`src/rtl/inst_fetch_pkg.sv`:
```
// inst_fetch_pkg: constants and types shared by the instruction fetch stage.
// Holds the default reset PC, the NOP encoding, the fetch FSM state encoding
// and the PC increment.
package inst_fetch_pkg;

    localparam logic [31:0] RESET_PC_DEFAULT = 32'd4;
    localparam logic [31:0] NOP_INST         = 32'h0000_0013;
    localparam logic [31:0] PC_INC           = 32'd4;

    typedef enum logic [1:0] {
        ST_BOOT  = 2'd0,
        ST_RUN   = 2'd1,
        ST_FAULT = 2'd2
    } fetch_state_e;

    // A fetch target is usable only if it is word aligned.
    function automatic logic is_misaligned(input logic [31:0] addr);
        return addr[1:0] != 2'b00;
    endfunction

endpackage

```
`src/rtl/fetch_pc_gen.sv`:
```
// fetch_pc_gen: next-PC selection for the fetch stage (reset / redirect /
// +4 / hold) and the alignment check on redirect targets.
// INST_FETCH_ALIGN_CHECK_EN: when defined, a misaligned redirect leaves the
// PC untouched (the FSM enters FAULT); otherwise the target is forced to a
// word boundary.
module fetch_pc_gen
    import inst_fetch_pkg::*;
#(
    parameter logic [31:0] RESET_PC = RESET_PC_DEFAULT
) (
    input  logic        rst_i,
    input  logic [31:0] pc_i,
    input  logic        adv_i,
    input  logic        redirect_valid_i,
    input  logic [31:0] redirect_pc_i,
    output logic [31:0] pc_d_o,
    output logic        misaligned_o
);

    assign misaligned_o = redirect_valid_i && is_misaligned(redirect_pc_i);

    // Priority mux: reset, then redirect, then sequential advance, else hold.
    always_comb begin
        pc_d_o = pc_i;
        if (rst_i) begin
            pc_d_o = RESET_PC;
        end else if (redirect_valid_i) begin
`ifdef INST_FETCH_ALIGN_CHECK_EN
            // Keep the last aligned PC so inst_mem never sees a bad address.
            pc_d_o = misaligned_o ? pc_i : redirect_pc_i;
`else
            pc_d_o = {redirect_pc_i[31:2], 2'b00};
`endif
        end else if (adv_i) begin
            pc_d_o = pc_i + PC_INC;
        end
    end

endmodule

```
`src/rtl/inst_fetch.sv`:
```
// inst_fetch: instruction fetch stage. Owns the PC, drives inst_mem and
// holds the IF/ID register presented to decode under valid/ready.
// INST_FETCH_ALIGN_CHECK_EN: when defined, misaligned redirects halt fetch
// in FAULT and report the target on fetch_fault/fault_pc; when undefined,
// those outputs are tied low and misaligned targets are word-aligned.
module inst_fetch
    import inst_fetch_pkg::*;
#(
    parameter logic [31:0] RESET_PC = RESET_PC_DEFAULT
) (
    input  logic        clk,
    input  logic        rst,
    output logic [31:0] imem_addr,
    input  logic [31:0] imem_inst,
    input  logic        redirect_valid,
    input  logic [31:0] redirect_pc,
    input  logic        id_ready,
    output logic        id_valid,
    output logic [31:0] id_inst,
    output logic [31:0] id_pc,
    output logic [31:0] id_pc4,
    output logic        fetch_fault,
    output logic [31:0] fault_pc
);

    fetch_state_e state_q;
    logic [31:0]  pc_q, pc_d;
    logic         id_valid_q;
    logic [31:0]  id_inst_q, id_pc_q, id_pc4_q;
    logic         adv;
    logic         misaligned;

    // id_ready only gates register enables; imem_addr comes straight from pc_q.
    assign adv = (state_q == ST_RUN) && (!id_valid_q || id_ready);

    fetch_pc_gen #(
        .RESET_PC(RESET_PC)
    ) u_pc_gen (
        .rst_i           (rst),
        .pc_i            (pc_q),
        .adv_i           (adv),
        .redirect_valid_i(redirect_valid),
        .redirect_pc_i   (redirect_pc),
        .pc_d_o          (pc_d),
        .misaligned_o    (misaligned)
    );

    // Program counter register; next value already prioritised by fetch_pc_gen.
    always_ff @(posedge clk) begin
        pc_q <= pc_d;
    end

`ifdef INST_FETCH_ALIGN_CHECK_EN
    logic        fault_q;
    logic [31:0] fault_pc_q;
`else
    logic unused_misaligned;
    assign unused_misaligned = misaligned;
`endif

    // Fetch FSM and IF/ID register: redirect squashes, otherwise capture on adv.
    always_ff @(posedge clk) begin
        if (rst) begin
            state_q    <= ST_BOOT;
            id_valid_q <= 1'b0;
            id_inst_q  <= NOP_INST;
            id_pc_q    <= 32'd0;
            id_pc4_q   <= 32'd0;
`ifdef INST_FETCH_ALIGN_CHECK_EN
            fault_q    <= 1'b0;
            fault_pc_q <= 32'd0;
`endif
        end else if (redirect_valid) begin
            id_valid_q <= 1'b0;
`ifdef INST_FETCH_ALIGN_CHECK_EN
            if (misaligned) begin
                state_q    <= ST_FAULT;
                fault_q    <= 1'b1;
                fault_pc_q <= redirect_pc;
            end else begin
                state_q    <= ST_RUN;
                fault_q    <= 1'b0;
                fault_pc_q <= 32'd0;
            end
`else
            state_q    <= ST_RUN;
`endif
        end else begin
            case (state_q)
                ST_BOOT: state_q <= ST_RUN;
                ST_RUN: begin
                    if (adv) begin
                        id_valid_q <= 1'b1;
                        id_inst_q  <= imem_inst;
                        id_pc_q    <= pc_q;
                        id_pc4_q   <= pc_q + PC_INC;
                    end
                end
                default: state_q <= state_q;
            endcase
        end
    end

    assign imem_addr = pc_q;
    assign id_valid  = id_valid_q;
    assign id_inst   = id_inst_q;
    assign id_pc     = id_pc_q;
    assign id_pc4    = id_pc4_q;
`ifdef INST_FETCH_ALIGN_CHECK_EN
    assign fetch_fault = fault_q;
    assign fault_pc    = fault_pc_q;
`else
    assign fetch_fault = 1'b0;
    assign fault_pc    = 32'd0;
`endif

endmodule
```
`config.mk`:
```
export PLATFORM = asap7
export DESIGN_NAME = inst_fetch
export DESIGN_NICKNAME = d
export VERILOG_FILES = /design/src/rtl/inst_fetch_pkg.sv /design/src/rtl/fetch_pc_gen.sv /design/src/rtl/inst_fetch.sv
export SDC_FILE = /design/constraint.sdc
export NUM_CORES = 1
export LEC_CHECK = 0
export BUFFER_PORTS_ARGS = -buffer_cell BUFx2_ASAP7_75t_R
export CORE_UTILIZATION = 30
export CORNER = WC
export CTS_CLUSTER_SIZE = 12
export DETAILED_ROUTE_END_ITERATION = 8
export SETUP_SLACK_MARGIN = 30.0
export SYNTH_ARGS = -nofsm -noshare
export SYNTH_HDL_FRONTEND = slang
export SYNTH_SLANG_ARGS = --single-unit
```
`constraint.sdc`:
```
# times in ps, capacitances in fF
create_clock -name clk -period 590 [get_ports clk]
set_clock_uncertainty 10 [all_clocks]
set_input_delay 118 -clock clk [delete_from_list [all_inputs] [get_ports clk]]
set_output_delay 118 -clock clk [all_outputs]
set_load 5 [all_outputs]
```
; Yosys cells after proc, flatten, opt, wreduce, memory -nomap -nowiden
; Index checks and enable logic that the tools add are counted.
[op_classes]
add_sub_neg = 1
multipliers = 0
n_div = 0
n_lt_le_gt_ge = 0
eq_ne = 0
shift = 0
muxes = 4
bitwise_logic = 1
n_reduce_logical = 9
[op_table]
columns = operator, count
row1 = two-way mux 32 bit, 2
row2 = adder 32 x 3 -> 32 bit (second input constant), 1
row3 = nonzero test 2 bit, 2
row4 = AND reduction 3 bit, 1
row5 = logical NOT 2 bit, 1
row6 = two-way mux 1 bit, 2
row7 = AND reduction 2 bit, 1
row8 = OR reduction 2 bit, 1
row9 = logical AND 1 bit, 1
row10 = logical NOT 1 bit, 1
row11 = logical OR 1 bit, 1
row12 = NOT 1 bit, 1
[word_totals]
register_bits = 130
latchBits = 0
ram_bits = 0
romBits = 0
input_bits = 68
out_inout_bits = 162
word_cells = 22
memories = 0

; Logic depth before layout (Yosys ltp)
; Gate-level depths: netlist (run 1).
[logic_depth]
ltp_word = 5
mapped_depth = 8
ltp_nobuf = 5

; Cells and area by module
; From an unflattened synthesis (run 1), not the netlist that was laid out.
[unflattened]
cells_unflattened = 878
area_unflattened_um2 = 105.195
[modules_own_cells]
columns = module, instances, cells_per_inst, area_each_um2, seq_area_each_um2
row1 = inst_fetch, 1, 676, 83.441, 37.325
row2 = fetch_pc_gen, 1, 202, 21.753, 0.000

; Least setup slack after synthesis (run 1)
; No wires, ideal clock.
[synth_path]
path_kind = reg-to-reg
startpoint = register pc_q[3] (netlist: imem_addr[3])
endpoint = register id_pc4_q[25] (netlist: id_pc4[25])
setup_time_ps = 28.5
t_arrival_ps = 450.0
required_ps = 551.5
setup_slack_ps = 101.5
path_stages_with_launch = 8
path_buffers = 2
synth_period_minus_slack_ps = 488.5
cell_sequence = DFFHQNx1 OR5x1 BUFx6f OR4x2 BUFx6f OR4x1 AOI211x1 AO21x2
[synth_between]
elab_chain_cells = 1
[synth_rtl]
columns = item, line
row1 = from (decl), inst_fetch.sv:27  ; logic [31:0] pc_q, pc_d;
row2 = from (signal assigned), inst_fetch.sv:50  ; pc_q <= pc_d;
row3 = adder 32 x 3 -> 32 bit, inst_fetch.sv:96  ; id_pc4_q <= pc_q + PC_INC;
row4 = to (signal assigned), inst_fetch.sv:96
row5 = to (decl), inst_fetch.sv:29  ; logic [31:0] id_inst_q, id_pc_q, id_pc4_q;
; No other way between the ends.
; A chain may end at the register's enable or synchronous reset.

; Worst setup path after layout (run 1)
[layout_path]
startpoint = register pc_q[17] (netlist: imem_addr[17])
endpoint = output port imem_addr[17]
[layout_lines]
columns = item, line
row1 = to (decl), inst_fetch.sv:13  ; output logic [31:0] imem_addr,
; No word-level cell between the ends.

==> metrics.md, run 1 <==
| Metric | Value |
|---|---|
| Seq/Total Area, Yosys | `40.3%` |
| Final Critical Period | `492 ps` |
| Ranking of synthesized cells by area | `DFFHQNx1 40%, BUFx2 11%, OA211x2 9.0%` |
| Simple-gate area share of the yosys netlist | `17.7%` |
| Crit path from | `imem_addr[17]$_SDFFE_PP0P_` |
| HP Start | `redirect_pc[12]` |
| Hold WC Path Type | `in2reg` |
| Max-cap viol count | `0` |
| Core Area | `just under 300 um^2` |
| Via/cell ratio | `6.47` |
| GR Util M4 | `3.89%` |
| Detailed placement HPWL | `1620 um` |
| CTS tree | `done` |
| Row Count | `63` |
| Crit share post-route | `83.4%` |
| Number of diodes | `0` |
| Die X | `approximately 19 um` |
| Setup TNS | `0 ps` |
| Compound-Gate Fraction of Synth Area | `22.0%` |
| Total track usage | `around 7.1%` |
| Syn Std Cell Area | `approximately 90 um^2` |
| Post-CTS Resized | `0` |
| Grt total ovfl | `0` |
| Worst relative slew slack | `23.0%` |
| LEAKAGE | `~1.3 uW` |
| Clk sinks | `124` |
| Critical path capture point type | `output port` |
| Clk root buf | `BUFx4` |
| Vias in the first global route | `6113` |
| Status | `finished clean` |
| Peak VDD IR | `1.84 mV` |
| Global routing usage on M2 | `16.5%` |
| Final setup fails | `0` |
| FFs w/ async S/R, synth | `0%` |
| Area delta synth->final | `16.9%` |
| Startpoint Class | `register` |
| Worst EP arrival | `364 ps` |
| Synth warn | `1` |
| Largest family of logic cells by synthesized area | `compound AO/OA/AOI/OAI gates` |
| Layout Cells excl Fill | `1005` |
| Port Buffers | `188` |
| Total number of vias | `6506` |
| Count of final hold-check violations | `0` |
| Post-CTS setup buffers | `0` |
| Clock Tree Buf Depth | `2` |
| Mapped Cells | `approximately 750` |
| Post-DR wirelength/cell | `2.19 um` |
| Initial core utilization | `~31%` |
| Synth Flop Type | `DFFHQNx1` |
| Unrepaired setup endpoints after global routing | `false` |
| Clock Latency Late Sink | `127 ps` |
| First-pass DRT Iterations | `2` |
| Share of the synthesized area in the top cell type | `40.3%` |
| CTS Hold Bufs | `0` |
| # DRC | `0` |
| Worst-Margin Slew | `246 ps` |
| TritonCTS Buffers | `17` |
| Net count, final | `934` |
| Starting DRT DRC Count | `118` |
| Worst-path fanout max | `7` |
| Pin count of the biggest net entering global routing | `49` |
| Post-layout util | `35.8%` |
| Final instance area | `between 100 and 150 um^2` |
| Max Clk Rate | `2030 MHz` |
| Fraction of layout cells with a size suffix above 1 | `a little under half` |
| Yosys reg bits | `124` |
| Reg2Reg Launch Point | `imem_addr[4]$_SDFFE_PP0P_` |
| GRT M3 Usage | `around an eighth` |
| PwrDens | `roughly 5300 mW/mm^2` |
| Dpl cell area | `a little under 100 um^2` |
| Dpl cells | `973` |
| Mean post-synth cell area | `0.119 um^2` |
| Die Footprint | `roughly 370 um^2` |
| Xor and xnor fraction of the mapped netlist area | `0.894%` |
| Setup Crit Path Kind | `reg2out` |
| Adder-Cell Fraction of Synth Area | `0%` |
| Max H-tree Level | `4` |
| Worst-path clk slew | `between 20 and 30 ps` |
| Final wirelength | `2210 um` |
| Die Ht | `roughly 19 um` |
| Post-synth cell types | `33` |
| Max Slew Vio Count | `0` |
| Gr busiest metal | `M2` |
| Final Wtd Congestion | `between 0.5 and 0.6` |
| Fillers | `between 1000 and 1500` |
| Synth area leader | `DFFHQNx1` |
| IO Pins | `230` |
| Detail Route Antenna Nets | `0` |
| Top cells by count, synth | `140 x BUFx2, 128 x INVx1, 124 x DFFHQNx1, 69 x OA211x2, 51 x NAND2x1` |
| First-pass GRT wire length | `3260 um` |
| Most frequent cell after synthesis | `BUFx2` |
| Power consumption | `557 uW` |
| WP data required | `about 460 ps` |
-- path summary, 6_finish.rpt --
check | to | slack (ps) | cells past startpoint
setup reg to reg | id_pc4[20]$_SDFFE_PP0P_ | 100 | 6
hold / removal | imem_addr[12]$_SDFFE_PP0P_ | 12 | 3
hold reg to reg | id_pc[2]$_SDFFE_PP0P_ | 70 | 1
setup / recovery | imem_addr[17] | 98 | 3
-- worst max-delay path, cell delays in order, from the launching register on --
cell      delay [ps]
DFFHQNx1          99
BUFx2             58
INVx1             31
BUFx2             50
-- report_power, final --
| group | total [uW] | internal [uW] | switching (uW) |
|---|---|---|---|
| Combinational | 91.6 | 34.6 | 56.1 |
| Clock | 248 | 159 | 89.0 |
| Sequential | 217 | 210 | 7.21 |
-- layer usage --
metal | vias up | wire length (um)
M6 | 0 | 0
M5 | 0 | 109
M7 | - | 0
M1 | 2540 | -
M4 | 125 | 273
M2 | 3419 | 915
M3 | 422 | 906
-- registers in the layout, summed over array words and instances (netlist names) --
signal / flops
id_valid: 1
id_inst: 32
id_pc4: 30
state_q: 1
imem_addr: 30
id_pc: 30
-- kinds of logic (layout without fill, tap and decap cells) --
| group | count (synthesis) | count (layout) |
|---|---|---|
| buffers and inverters | 278 | 365 |
| AND/OR/NAND/NOR | 175 | 175 |
| AO/OA/AOI/OAI | 171 | 171 |
| flip-flops | 124 | 124 |
| XOR/XNOR | 5 | 5 |
| other | 1 | 39 |
-- per-stage QoR --
step | hold WS [ps] | setup slack, ps
after global placement | 69.8 | 102
final | 11.7 | 97.8
after floorplan | 65.8 | 101
after global routing | 4.69 | 84.3
after detailed placement | 70.7 | 101
after CTS | 8.65 | 97.1
-- cell usage in the layout, fill, tap and decap left out, types with 4 or more instances in the layout --
cell      instances
AO22x1           14
XNOR2x2           5
OR2x2            39
OR3x1            24
BUFx2           202
AOI211x1          4
BUFx24            4
TIELOx1          39
OAI21x1           7
AND2x2           14
INVx1           127
NAND2x1          51
BUFx10           16
AO21x1           21
OR4x1            12
INVx5             4
NOR2x1           19
OA211x2          69
AO32x1           10
OR4x2             4
INVx3             4
AOI22x1           7
DFFHQNx1        124
AND3x1            6
AO21x2            4
AOI21x1          11
OA21x2           22
-- layout make-up --
| class | instances | area (um^2) | share of cell area, % |
|---|---|---|---|
| Timing Repair Buffer | 205 | 15.1 | 14.4 |
| Multi-Input combinational cell | 351 | 36.4 | 34.7 |
| Sequential cell | 124 | 36.2 | 34.5 |
| Clock inverter | 8 | 0.744 | 0.709 |
| Clock buffer | 24 | 5.42 | 5.17 |
| Tie cell | 39 | 1.71 | 1.63 |
| Inverter | 128 | 5.63 | 5.37 |
| Tap cell | 126 | 3.67 | 3.50 |
Note: power is estimated with default switching activity, not from simulation.
==> run 2: changes to the inputs <==
- clock period: 590 -> 481 ps (I/O delays scaled with it)
==> run 2 against run 1 <==
Die area unchanged. Via count increased by 3.0%. Total power grew 17%. Sequential share of layout area fell by 1.1 points. First-iteration DRC count rose by 0.85%. Flip-flop and latch count did not move. Final cell count is 5.1% higher.
==> metrics.md, run 2 (synthesis gave the netlist of run 1 again) <==
| Metric | Value |
|---|---|
| Status | `finished clean` |
| Crit share post-route | `94.3%` |
| Die Footprint | `372 um^2` |
| Grt total ovfl | `0` |
| Reg2Reg Launch Point | `imem_addr[17]$_SDFFE_PP0P_` |
| Area delta synth->final | `21.0%` |
| Worst-path clk slew | `22 ps` |
| CP dominant cell by count | `OR4x1` |
| Row Count | `63` |
| Most frequent cells in the layout | `237 x BUFx2, 126 x INVx1, 124 x DFFHQNx1, 69 x OA211x2, 51 x NAND2x1` |
| Via/cell ratio | `6.34` |
| Total track usage | `7.16%` |
| Combinational power share | `around 18%` |
| CP Cell Sequence | `BUFx3 -> OR4x1 -> OR4x1 -> OR4x1 -> OA211x2 -> OA21x2` |
| Die X | `19.3 um` |
| Max Clk Rate | `2210 MHz` |
| Buf+Inv Stages, Crit Path | `1` |
| Number of diodes | `0` |
| Sw frac | `26.9%` |
| Net count, final | `987` |
| Clock Latency Late Sink | `between 100 and 150 ps` |
| Peak VDD IR | `1.87 mV` |
| Flop pwr share | `40.7%` |
| Setup TNS | `0 ps` |
| Max H-tree Level | `4` |
| Pin count of the biggest net entering global routing | `41` |
| Die Ht | `around 19 um` |
| WP data required | `586 ps` |
| Final Wtd Congestion | `0.538` |
| M2 WL | `979 um` |
| Max-cap viol count | `0` |
| Largest register FFs | `32` |
| Hold WS | `9.33 ps` |
| # DRC | `0` |
| Detail Route Antenna Nets | `0` |
| Worst-Margin Slew | `164 ps` |
| Max Slew Vio Count | `0` |
| Slowest CP cell | `DFFHQNx1` |
| Power consumption | `651 uW` |
| Final setup fails | `0` |
| Core Area | `293 um^2` |
| Hold WC Path Type | `in2reg` |
| Post-DR wirelength/cell | `roughly 2.1 um` |
| Clk pwr share | `40.9%` |
| LEAKAGE | `1.39 uW` |
| Post-layout util | `around 37%` |
| Clock Tree Buf Depth | `2` |
| Dpl cell area | `101 um^2` |
| Port Buffers | `188` |
| Worst EP arrival | `558 ps` |
| Startpoint Class | `register` |
| First-pass GRT wire length | `3310 um` |
| Net Switching | `175 uW` |
| Worst-path fanout max | `3` |
| Detailed placement HPWL | `around 1700 um` |
| IO Pins | `230` |
| HP Start | `redirect_pc[2]` |
| Max incr delay on CP | `81 ps` |
| Vias in the first global route | `~6100` |
| Critical path capture point type | `register` |
| Fraction of layout cells with a size suffix above 1 | `between 40% and 50%` |
| Initial core utilization | `30.6%` |
| Crit path from | `imem_addr[17]$_SDFFE_PP0P_` |
| Top cell family by delay on the critical path | `simple AND/OR/NAND/NOR gates` |
| TritonCTS Buffers | `17` |
| PwrDens | `6000 mW/mm^2` |
| CTS tree | `done` |
| Starting DRT DRC Count | `around 120` |
| Final instance area | `108 um^2` |
| Unrepaired setup endpoints after global routing | `true` |
| Final wirelength | `~2200 um` |
| Most common cell after layout, fill and taps aside | `BUFx2` |
| Clk sinks | `between 100 and 150` |
| Multi-input logic area | `about 37 um^2` |
| M3 routed WL | `928 um` |
| Total number of vias | `6698` |
| Final Critical Period | `453 ps` |
| First-pass DRT Iterations | `3` |
| Setup Crit Path Kind | `reg2reg` |
| FF/Latch Area | `roughly 36 um^2` |
| Routed wl M4 | `240 um` |
| Clk root buf | `BUFx4` |
| Fillers | `1452` |
| Worst relative slew slack | `about half` |
| Count of final hold-check violations | `0` |
| Pint | `~470 uW` |
[run 2: cell types whose count changed in the layout (fill, tap and decap cells not counted), sizes merged]
cell / before / now
BUF: 229 / 284
INV: 136 / 131
OR4: 16 / 17
[run 2: final cells by class]
| class | instances | area share [%] |
|---|---|---|
| tie cells | 39 | 1.57 |
| well taps | 126 | 3.39 |
| clock buffers | 27 | 4.68 |
| flip-flops and latches | 124 | 33.3 |
| repair buffers | 257 | 17.9 |
| multi-input cells | 352 | 33.7 |
| clock inverters | 3 | 0.202 |
| inverters | 128 | 5.20 |
[run 2: stage by stage]
stage / std cells / setup WS (ps)
3_3_place_gp: 998 / 20.5
2_1_floorplan: 792 / -7.50
4_1_cts: 1042 / 19.2
3_5_place_dp: 998 / 18.9
5_1_grt: 1056 / 17.2
6_report: 1056 / 27.6
[run 2: per-layer routing]
layer	share of wire (%)	GRT usage, %
M4	11	3.25
M3	41	12.4
M6	0	0
M7	0	0
M2	44	17.7
M5	4.1	1.99
[run 2: worst paths after layout]
path,endpoint,slack [ps],cells past startpoint
max,id_pc4[28]$_SDFFE_PP0P_,28,6
min,imem_addr[2]$_SDFFE_PP1P_,9,2
max reg2reg,id_pc4[28]$_SDFFE_PP0P_,28,6
min reg2reg,id_pc[2]$_SDFFE_PP0P_,71,1
[run 2: power groups by stage]
stage / clock network [uW] / logic [uW] / registers, uW
floorplan: 0 / 97.0 / 273
global placement: 0 / 118 / 272
detailed placement: 0 / 118 / 272
finish: 266 / 120 / 265
global route: 279 / 126 / 265
CTS: 271 / 120 / 265
[run 2: what timing repair did]
action	4_1_cts	5_1_grt
gates cloned	0	1
pin swaps	1	11
gates resized for setup	0	11
hold buffers	7	0
hold endpoints to repair	7	0
endpoints found under the setup margin	18	36
setup buffers	7	13
==> run 3: changes to the inputs <==
- CORE_ASPECT_RATIO: unset -> 0.6
==> run 3 against run 2 <==
Flip-flop and latch count unchanged. Sequential power about the same. Sequential share of layout area down 0.59 points. Via count up 0.55%. First-iteration DRC count down 18%. Total power up 29%. Clock power up 71%. Die area up 0.62%. Critical path depth unchanged. Worst setup slack worse by 14 ps. Global-route usage up 0.39 points. Largest cell class unchanged. Largest power group unchanged.
==> metrics.md, run 3 (synthesis gave the netlist of run 1 again) <==
| Metric | Value |
|---|---|
| Detail Route Antenna Nets | `0` |
| Total track usage | `7.55%` |
| Power consumption | `839 uW` |
| Die Ht | `15.4 um` |
| Initial core utilization | `30.5%` |
| Die Footprint | `~370 um^2` |
| HP Start | `redirect_pc[13]` |
| Clock Tree Buf Depth | `2` |
| First-pass GRT wire length | `3440 um` |
| Peak VDD IR | `roughly 2.8 mV` |
| Final Critical Period | `roughly 470 ps` |
| Largest register FFs | `32` |
| Max Clk Rate | `2140 MHz` |
| Startpoint Class | `register` |
| # DRC | `0` |
| Crit share post-route | `97.1%` |
| CTS tree | `done` |
| Max Slew Vio Count | `0` |
| Crit path from | `imem_addr[5]$_SDFFE_PP0P_` |
| Routed wl M4 | `around 260 um` |
| Post-DR wirelength/cell | `2.30 um` |
| Most common cell after layout, fill and taps aside | `BUFx2` |
| Net count, final | `slightly below 1000` |
| Via/cell ratio | `6.66` |
| First-pass DRT Iterations | `3` |
| Starting DRT DRC Count | `98` |
| Grt total ovfl | `0` |
| Final setup fails | `0` |
| Total number of vias | `6735` |
| Worst-path clk slew | `19 ps` |
| Area delta synth->final | `23.1%` |
| Worst-Margin Slew | `170 ps` |
| Final wirelength | `between 2000 and 2500 um` |
| Unrepaired setup endpoints after global routing | `true` |
| Number of diodes | `0` |
| Final instance area | `110 um^2` |
| Max-cap viol count | `0` |
| Final Wtd Congestion | `0.551` |
| Clock Latency Late Sink | `119 ps` |
| Max H-tree Level | `4` |
| Clk sinks | `between 100 and 150` |
| M3 routed WL | `927 um` |
| Status | `finished clean` |
| Die X | `24.3 um` |
| Hold WS | `3.82 ps` |
| Pin count of the biggest net entering global routing | `40` |
| Count of final hold-check violations | `0` |
| Port Buffers | `188` |
| IO Pins | `230` |
| TritonCTS Buffers | `17` |
| Post-layout util | `a little under two fifths` |
| PwrDens | `7600 mW/mm^2` |
| Dpl cell area | `99.7 um^2` |
| Clk root buf | `BUFx8` |
| Hold WC Path Type | `in2reg` |
| Worst EP arrival | `560 ps` |
| Worst-path fanout max | `5` |
| Fraction of layout cells with a size suffix above 1 | `47.3%` |
| Setup Crit Path Kind | `reg2reg` |
| Reg2Reg Launch Point | `imem_addr[5]$_SDFFE_PP0P_` |
| Detailed placement HPWL | `1790 um` |
| M2 WL | `991 um` |
| Core Area | `294 um^2` |
| WP data required | `574 ps` |
| Worst relative slew slack | `47.0%` |
| Row Count | `49` |
| LEAKAGE | `~1.5 uW` |
| Vias in the first global route | `a little over 6000` |
| Critical path capture point type | `register` |
| Most frequent cells in the layout | `226 x BUFx2, 127 x INVx1, 124 x DFFHQNx1, 69 x OA211x2, 51 x NAND2x1` |
==> run 3: path summary, 6_finish.rpt <==
| kind | slack [ps] | cells past startpoint | end |
|---|---|---|---|
| worst max-delay path | 14 | 6 | imem_addr[23]$_SDFFE_PP0P_ |
| worst min-delay path | 4 | 3 | imem_addr[13]$_SDFFE_PP0P_ |
| worst max register to register | 14 | 6 | imem_addr[23]$_SDFFE_PP0P_ |
| worst min register to register | 68 | 1 | id_pc[2]$_SDFFE_PP0P_ |
==> run 3: critical path, cell delays in order, from the launching register on <==
cell	delay (ps)
DFFHQNx1	78
OR5x1	104
BUFx3	45
OR4x2	80
OR2x2	42
OA211x2	55
AO21x1	35
==> run 3: final cells by class <==
class                   instances  area (um^2)
clock buffers                  26         8.92
inverters                     128         5.63
well taps                      98         2.86
tie cells                      39         1.71
flip-flops and latches        124         36.2
clock inverters                 6        0.889
fillers                      1497          184
repair buffers                239         17.8
multi-input cells             351         36.4
==> run 3: metal layers <==
layer	vias up	track usage [%]	part of all wire, %
M6	0	0	0
M1	2608	-	-
M3	461	12.2	40
M7	-	0	0
M4	163	3.80	11
M2	3503	18.2	43
M5	0	3.35	6.4
==> run 3: through the flow <==
stage,instances,worst slack [ps],TNS [ps]
3_3_place_gp,969,14.5,0
4_1_cts,1006,24.2,0
6_report,1011,13.8,0
3_5_place_dp,969,13.2,0
5_1_grt,1011,4.30,0
2_1_floorplan,792,-7.50,-15.4
==> run 3: power breakdown <==
group          internal (uW)  leakage [uW]  total [uW]  switching, uW
combinational           45.0         0.914         118           71.8
clock                    327         0.210         456            128
sequential               258         0.338         266           7.06
==> run 3: timing repair <==
item / CTS / global route
endpoints found under the setup margin: 20 / 32
gates cloned: 0 / 0
resized for setup: 1 / 3
setup buffers: 5 / 4
pin swaps: 2 / 10
endpoints found under the hold margin: 0 / 1
hold buffers: 0 / 1
